### config.mk
export PLATFORM = ihp-sg13g2
export DESIGN_NAME = contador_regressivo_seg
export DESIGN_NICKNAME = d
export VERILOG_FILES = /design/src/rtl/cronometro_pkg.sv /design/src/rtl/seg7_dec.sv /design/src/rtl/contador_regressivo_seg.sv
export SDC_FILE = /design/constraint.sdc
export NUM_CORES = 1
export LEC_CHECK = 0
export BUFFER_PORTS_ARGS = -buffer_cell sg13g2_buf_4
export CORE_AREA = 18 18 81 84
export CTS_BUF_LIST = sg13g2_buf_4 sg13g2_buf_8
export CTS_CLUSTER_DIAMETER = 50
export CTS_CLUSTER_SIZE = 8
export DETAILED_ROUTE_END_ITERATION = 12
export DIE_AREA = 0 0 99 102
export RECOVER_POWER = 50
export SLEW_MARGIN = 20
export SYNTH_ARGS = -nofsm -noshare
export SYNTH_HDL_FRONTEND = slang
export SYNTH_SLANG_ARGS = --single-unit
### constraint.sdc
create_clock -name CLK -period 0.8 [get_ports CLK]
set_input_delay 0.16 -clock CLK [delete_from_list [all_inputs] [get_ports CLK]]
set_output_delay 0.16 -clock CLK [all_outputs]
set_load 0.05 [all_outputs]
### src/rtl/cronometro_pkg.sv
// cronometro_pkg: shared digit types, digit limits and active-low A..G segment patterns
package cronometro_pkg;
    typedef logic [3:0] unit_t;
    typedef logic [2:0] tens_t;
    localparam unit_t UNIT_MAX = 4'd9;
    localparam tens_t TENS_MAX = 3'd5;
    localparam logic [6:0] SEG_0     = 7'b0000001;
    localparam logic [6:0] SEG_1     = 7'b1001111;
    localparam logic [6:0] SEG_2     = 7'b0010010;
    localparam logic [6:0] SEG_3     = 7'b0000110;
    localparam logic [6:0] SEG_4     = 7'b1001100;
    localparam logic [6:0] SEG_5     = 7'b0100100;
    localparam logic [6:0] SEG_6     = 7'b0100000;
    localparam logic [6:0] SEG_7     = 7'b0001111;
    localparam logic [6:0] SEG_8     = 7'b0000000;
    localparam logic [6:0] SEG_9     = 7'b0000100;
    localparam logic [6:0] SEG_BLANK = 7'b1111111;
endpackage

### src/rtl/seg7_dec.sv
// seg7_dec: 4-bit digit to active-low {A..G} pattern, codes above 9 blank
module seg7_dec
    import cronometro_pkg::*;
(
    input  logic [3:0] digit,
    output logic [6:0] seg
);
    always_comb begin
        case (digit)
            4'd0:    seg = SEG_0;
            4'd1:    seg = SEG_1;
            4'd2:    seg = SEG_2;
            4'd3:    seg = SEG_3;
            4'd4:    seg = SEG_4;
            4'd5:    seg = SEG_5;
            4'd6:    seg = SEG_6;
            4'd7:    seg = SEG_7;
            4'd8:    seg = SEG_8;
            4'd9:    seg = SEG_9;
            default: seg = SEG_BLANK;
        endcase
    end
endmodule

### src/rtl/contador_regressivo_seg.sv
// contador_regressivo_seg: two-digit 59..00 seconds countdown with preset load, borrow/done pulses
module contador_regressivo_seg
    import cronometro_pkg::*;
#(
    parameter bit WRAP = 1'b1
) (
    input  logic       CLK,
    input  logic       P,
    input  logic       TICK,
    input  logic       RUN,
    input  logic       LOAD,
    input  logic [3:0] LOAD_U,
    input  logic [2:0] LOAD_D,
    output logic [6:0] SEG_U,
    output logic [6:0] SEG_D,
    output logic       BORROW,
    output logic       DONE,
    output logic       ZERO
);
    unit_t u, u_nxt;
    tens_t d, d_nxt;
    logic  tick_ok, at_one;
    // LOAD wins over a coincident tick, so the tick is masked here
    assign tick_ok = TICK & RUN & ~LOAD;
    assign ZERO    = (u == '0) && (d == '0);
    assign at_one  = (u == 4'd1) && (d == '0);
    always_comb begin
        u_nxt = u;
        d_nxt = d;
        if (LOAD) begin
            u_nxt = (LOAD_U > UNIT_MAX) ? UNIT_MAX : LOAD_U;
            d_nxt = (LOAD_D > TENS_MAX) ? TENS_MAX : LOAD_D;
        end else if (tick_ok) begin
            if (u != '0)
                u_nxt = u - 4'd1;
            else if ((d != '0) || WRAP) begin
                u_nxt = UNIT_MAX;
                d_nxt = (d != '0) ? d - 3'd1 : TENS_MAX;
            end
        end
    end
    always_ff @(posedge CLK or posedge P) begin
        if (P) begin
            u      <= '0;
            d      <= '0;
            BORROW <= 1'b0;
            DONE   <= 1'b0;
        end else begin
            u      <= u_nxt;
            d      <= d_nxt;
            BORROW <= WRAP && tick_ok && ZERO;
            DONE   <= !WRAP && tick_ok && at_one;
        end
    end
    seg7_dec u_dec_u (.digit(u), .seg(SEG_U));
    seg7_dec u_dec_d (.digit({1'b0, d}), .seg(SEG_D));
endmodule

Word-level counts from Yosys, hierarchy flattened
Memories as Yosys holds them, arrays and structs flattened.
Index checks and enable logic that the tools add are counted.
W data, S select, Z words.
- register bits: 8
- memory bits (read-only): 224
- input bits: 12
- output and inout port bits: 17
- word-level logic and storage cells: 30
- memories kept: 2
- memory list (memory ; words ; width ; read ports ; clocked after memory_dff ; wr ports ; RTL line ; source):
    (no name shown) ; 16 ; 7 ; 1 ; 0 ; 0 ; seg7_dec.sv:9 ; case (digit)
    (no name shown) ; 16 ; 7 ; 1 ; 0 ; 0 ; seg7_dec.sv:9 ;
- add/subtract/negate cells: 2
- order comparisons: 2
- equal/unequal tests: 1
- muxes and demuxes: 9
- bitwise operators: 3
- reductions and logical operators: 8
- operators by type and width (operator ; number):
    $mux W4 ; 4
    $mux W3 ; 5
    $gt A4 B4 Y1 const B ; 1
    $logic_not A4 Y1 ; 1
    $reduce_bool A4 Y1 ; 1
    $sub A4 B1 Y4 const B ; 1
    $gt A3 B3 Y1 const B ; 1
    $logic_not A3 Y1 ; 1
    $reduce_bool A3 Y1 ; 1
    $sub A3 B1 Y3 const B ; 1
    $and A1 B1 Y1 ; 2
    $logic_and A1 B1 Y1 ; 2
    $ne A2 B2 Y1 const B ; 1
    $reduce_and A2 Y1 ; 1
    $reduce_bool A2 Y1 ; 1
    $not A1 Y1 ; 1

Longest topological paths before layout
Gate-level depths: netlist (run 1).
- depth in word-level cells: 5
- depth in mapped cells: 5
- depth with buffers taken out: 4

By module
A second synthesis (run 1) with hierarchy kept.
- cell total of the unflattened synthesis: 100
- area total of the unflattened synthesis: 1297.1 sq um
- by module, submodules not included (module ; instances ; cells an instance ; area an instance (sq um) ; seq. area each (sq um)):
    contador_regressivo_seg ; 1 ; 49 ; 827.3 ; 391.9
    seg7_dec (u_dec_d) ; 1 ; 26 ; 239.4 ; 0.0
    seg7_dec (u_dec_u) ; 1 ; 25 ; 230.4 ; 0.0

Worst setup path before layout (run 1)
OpenSTA, ideal clock, no wires.
- path kind: flip-flop to output port
- start: register u[1]
- end: output port SEG_U[5]
- data arrival time: 0.890 ns
- data required time: 0.640 ns
- setup slack: -0.250 ns
- stages on the path, launching flop included: 4
- buffers on the path: 1
- cell sequence: dfrbpq_1 buf_1 xnor2_1 o21ai_1
- word-level cells in the longest chain between the ends: 1
- RTL lines (what ; RTL line ; source):
    start, declared ; contador_regressivo_seg.sv:20 ; unit_t u, u_nxt;
    start signal, assigned ; contador_regressivo_seg.sv:49 ; u <= u_nxt;
    $mem_v2 Z16 W7 ; n/a ;
    end, declared ; contador_regressivo_seg.sv:14 ; output logic [6:0] SEG_U,
No other way between the ends.

Worst setup path in the final report (run 1)
- start: register u[3]
- end: output port ZERO
- word-level cells in the longest chain between the ends: 2
- RTL lines (what ; RTL line ; source):
    $logic_not A4 Y1 ; contador_regressivo_seg.sv:25 ; assign ZERO = (u == '0) && (d == '0);
    $logic_and A1 B1 Y1 ; contador_regressivo_seg.sv:25 ;
    end, declared ; contador_regressivo_seg.sv:18 ; output logic ZERO
No other way between the ends.

==> flow_metrics.tcl, run 1 <==
set metrics [dict create \
    clock_latency_ns 0.17 \
    die_area_sq_um 10100 \
    final_cell_mix "buf_1, buf_4, buf_8" \
    relSlewSlack_pct 91.26 \
    reg2reg_slack_ns -0.14 \
    reg2reg_from "u[0]" \
    yosysUniqueCellTypes 27 \
    place_area_sq_um 1880 \
    endpoint_kind "primary output" \
    nWellTaps 0 \
    min_period_ns 1.009 \
    critPathKind "reg2out" \
    die_x_microns 99 \
    first_pass_iters 4 \
    worstPathRequired_ns 0.64 \
    synth_comb_area_leader "simple AND/OR/NAND/NOR gates" \
    row_count 17 \
    drc 0 \
    ir_worst_vdd_mv 8.339 \
    reg2reg_depth 5 \
    synth-simple-area-share_pct 29.89 \
    via_per_inst 5.006 \
    r2r-end "u[2]" \
    wl_mm 3.313 \
    cts_root_buf "buf_4" \
    hp-start "LOAD_D[2]" \
    p_leak_uw 0.1253 \
    synth_compound_area_share_pct 21.81 \
    core_area_sq_um 4010 \
    hp-class "in2reg" \
    grt_antenna_before_repair 0 \
    seq_area_frac_synth_pct 30.59 \
    hold_violations 0 \
    violations "negative setup slack" \
    clk_pin_slew_ns 0.04 \
    setup_viol 22 \
    area_growth_pct 82.15 \
    post_drt_wl_per_cell_microns 19.15 \
    portBuffers 27 \
    synth_xor_area_share_pct 5.666 \
    tritoncts "built" \
    skew_ns 0.005748 \
    clk_path_buf_depth 2 \
    crit_slowest_cell "dfrbpq_2" \
    grt_pass1_wl_mm 5.112 \
    place_inst 151 \
    dp_slack_ns -0.1205 \
    overflow 0 \
    final_nets 186 \
    worstPathMaxFanout 6 \
    worst_slew_pin_slew_ns 0.2191 \
    slowest_delay_ns 0.23 \
    whs_path_depth 3 \
    ctsHoldBuffers 0 \
    power_uw 1855 \
    final_cells 173 \
    drtIter0Drc 75 \
    hold-path-endpoint "d[0]" \
    ios 29 \
    grt_pass1_vias 861 \
    htreeDepth 1 \
    detail-route-antenna-nets 0 \
    syn_area_per_cell_sq_um 12.68 \
    place.gp.congestion 0.4890 \
    critical_path.cell_chain "nor4_2, nand2_2, nor2_2, buf_8" \
    status "complete, but fails checks" \
    grt_max_degree 9 \
    max_freq_ghz 0.9909 \
    die_y_microns 102 \
    synth_area_sq_um 1281 \
    syn_nets 113 \
    period_share_pct 126.1 \
    powerDensity_nw_per_um2 795.0 \
    maxSlewViolCount 0 \
    initial_utilization_pct 31.95 \
    fin_setup_tns_ns -2.934 \
    cap_violations 0 \
    grt.total_usage_pct 4.516 \
    synthMuxAreaShare_pct 1.416 \
    drv_fanout 0 \
    yosys_most_used_dff "dfrbpq_1" \
    ys_warn_count 1 \
    start_kind "flip-flop" \
    timing.final.ws_setup_ns -0.2092 \
    syn_inst 101 \
    cts_sinks 8 \
    cp_data_arrival_time_ns 0.85 \
    n_antenna_cell 0 \
    final_common_cell "buf_1" \
    rsz0062_at_grt "true" \
    final_area_sq_um 2333 \
    drive_gt1_share_pct 44.51 \
    vias 866 \
    cts_buffers 3 \
    ys_ff_latch 8 \
    place_hpwl_mm 2.486 \
]
## kinds of logic (layout without fill, tap and decap cells)
group                  Yosys count  count (layout)
AND/OR/NAND/NOR                 42              42
AO/OA/AOI/OAI                   29              29
buffers and inverters           15              87
flip-flops                       8               8
XOR/XNOR                         5               5
other                            1               1
multiplexers                     1               1
## synthesized netlist by cell type (4+ instances only)
cell	number	area, sq um
o21ai_1	15	136.1
nor2_1	11	79.83
a21oi_1	10	90.72
dfrbpq_1	8	391.9
nand2_1	8	58.06
inv_1	7	38.10
nand3_1	5	45.36
buf_1	4	29.03
xnor2_1	4	58.06
## flip-flops by register name (all words and copies together) (netlist names)
signal  cells
d           3
u           4
BORROW      1
## worst max-delay path: cells and delay by family, from the launching register on
| kind | cells | cell delay, ns |
|---|---|---|
| buf+inv | 1 | 0.10 |
| simple gates | 3 | 0.36 |
| flops | 1 | 0.23 |
## layout make-up
class	instances	area (sq um)
fillers	231	1677
repair buffers	76	967.1
multi-input cells	77	854.6
flip-flops and latches	8	404.6
inverters	7	50.80
clock buffers	3	43.55
tie cells	1	7.258
clock inverters	1	5.443
## routing by layer
| metal | wire (microns) | global-route usage, % |
|---|---|---|
| Metal2 | 1965 | 11.75 |
| Metal3 | 1317 | 6.800 |
| Metal4 | 31 | 0 |
| Metal5 | 0 | 0 |
## per-stage QoR
step / util [%] / hold slack [ns]
global placement: 46.88 / 0.3407
finish: 58.19 / 0.1823
detailed placement: 46.88 / 0.3495
CTS: 55.29 / 0.1781
floorplan: - / 0.2631
global route: 58.19 / 0.1836
## worst max path at each step
stage,start,to,slack (ns),depth (start not counted)
global route,u[3],SEG_U[6],-0.27,4
global placement,u[2],SEG_U[6],-0.12,4
floorplan,u[2],SEG_U[6],-0.16,4
detailed placement,u[2],SEG_U[6],-0.12,4
CTS,u[2],SEG_U[6],-0.21,4
finish,u[3],ZERO,-0.21,4
## timing repair
| item | 4_1_cts | 5_1_grt |
|---|---|---|
| setup buffers | 18 | 9 |
| hold endpoints to repair | 0 | 0 |
| pin swaps | 17 | 22 |
| gates cloned | 0 | 0 |
| endpoints found under the setup margin | 22 | 22 |
| gates resized for setup | 32 | 17 |
## power by group
group | switching, uW | internal [uW]
clock | 91.4 | 141
sequential | 54.3 | 594
combinational | 504 | 471
No activity file was read; power rests on OpenSTA's default activity.
==> run 2: changes to the inputs <==
Clock period 0.8 ns to 1.3 ns, I/O delays scaled along.
==> flow_metrics.tcl, run 2 (same netlist as run 1, synthesis figures left out) <==
set metrics [dict create \
    status "complete, no violations" \
    drc 0 \
    first_pass_iters 4 \
    wl_mm 2.726 \
    via_per_inst 5.669 \
    row_count 17 \
    clk_pin_slew_ns 0.03 \
    p_seq_share_pct 40.6 \
    n_antenna_cell 0 \
    hold_violations 0 \
    drive_gt1_share_pct 23.31 \
    core_area_sq_um 4010 \
    max_freq_ghz 0.8184 \
    place.gp.congestion 0.4893 \
    cts_resized 0 \
    clock_latency_ns 0.16 \
    nWellTaps 0 \
    cts_root_buf "buf_4" \
    drtIter0Drc 20 \
    top_regs "u (4), d (3), BORROW (1)" \
    powerDensity_nw_per_um2 560.7 \
    die_area_sq_um 10100 \
    setup_viol 0 \
    critPathKind "reg2out" \
    fin_setup_tns_ns 0 \
    ir_worst_vdd_mv 5.315 \
    final_common_cell "buf_4" \
    place_inst 130 \
    portBuffers 27 \
    area_growth_pct 32.44 \
    p_clk_share_pct 14.8 \
    final_cells 133 \
    period_share_pct 93.99 \
    switchingPower_uw 344.9 \
    grt_max_degree 9 \
    relSlewSlack_pct 91.15 \
    initial_utilization_pct 31.95 \
    post_drt_wl_per_cell_microns 20.50 \
    drv_fanout 0 \
    cts_buffers 3 \
    cts_sinks 8 \
    final_cell_mix "buf_4, o21ai_1, nor2_1" \
    die_y_microns 102 \
    clk_path_buf_depth 2 \
    ios 29 \
    place_hpwl_mm 2.275 \
    endpoint_kind "primary output" \
    top_register "u" \
    power_uw 951.2 \
    skew_ns 0.001907 \
    rsz0062_at_grt "false" \
    grt_pass1_wl_mm 4.658 \
    largest_reg_flops 4 \
    worstPathRequired_ns 1.04 \
    vias 754 \
    min_period_ns 1.222 \
    grt.total_usage_pct 4.161 \
    final_nets 147 \
    detail-route-antenna-nets 0 \
    htreeDepth 1 \
    maxSlewViolCount 0 \
    overflow 0 \
    p_int_uw 606.2 \
    fin_util_pct 42.31 \
    worstPathMaxFanout 6 \
    hp-class "in2reg" \
    holdWs_ns 0.2854 \
    tritoncts "built" \
    post-cts-setup-buffer-count 0 \
    power_switching_share_pct 36.26 \
    p_leak_uw 0.1519 \
    cap_violations 0 \
    grt_pass1_vias 756 \
    die_x_microns 99 \
    worst_slew_pin_slew_ns 0.2219 \
    fill_cells 266 \
    ctsHoldBuffers 0 \
    start_kind "flip-flop" \
    power_frac_comb_pct 44.7 \
    grt_antenna_before_repair 0 \
    cp_data_arrival_time_ns 0.96 \
]
[run 2: worst paths after layout]
check / from / depth (start not counted) / endpoint / slack, ns
hold reg to reg: d[1] / 1 / d[1] / 0.36
hold / removal: LOAD_U[1] / 3 / u[1] / 0.29
setup reg to reg: u[0] / 4 / u[2] / 0.36
max in group asynchronous: P / 2 / u[3] / 0.66
setup / recovery: d[0] / 4 / SEG_D[5] / 0.08
min in group asynchronous: P / 2 / d[1] / 0.62
[run 2: area by class of cell]
type | count | area, sq um | share of cell area, %
clock buffer | 3 | 43.55 | 2.567
inverter | 7 | 38.10 | 2.246
multi-input combinational | 77 | 753.0 | 44.39
sequential | 8 | 393.7 | 23.21
tie | 1 | 7.258 | 0.4278
timing repair buffer | 37 | 460.9 | 27.17
[run 2: power groups by stage]
stage	Sequential, uW	Clock [uW]	Combinational (uW)
2_1_floorplan	372	0	299
3_3_place_gp	386	0	422
3_5_place_dp	388	0	428
4_1_cts	384	145	429
5_1_grt	389	157	458
6_report	386	141	425
[run 2: per-layer routing]
metal / routed length [microns] / vias up / global-route usage (%) / part of all wire [%]
Metal4: 89 / 0 / 0 / 3.3
Metal2: 1668 / 323 / 12.08 / 61
Metal1: - / 411 / - / -
Metal3: 967 / 20 / 5.277 / 35
Metal5: 0 / - / 0 / 0
[run 2: metrics by stage]
stage	cell area [sq um]	worst slack, ns
2_1_floorplan	1281	0.1500
3_3_place_gp	1655	0.2636
3_5_place_dp	1655	0.2293
4_1_cts	1698	0.04551
5_1_grt	1696	0.005754
6_report	1696	0.07816
[run 2: critical path: stages, from the launching register on]
cell and delay, ns:
dfrbpq_1 0.25, buf_1 0.15, xor2_1 0.15, and2_1 0.12, buf_4 0.13
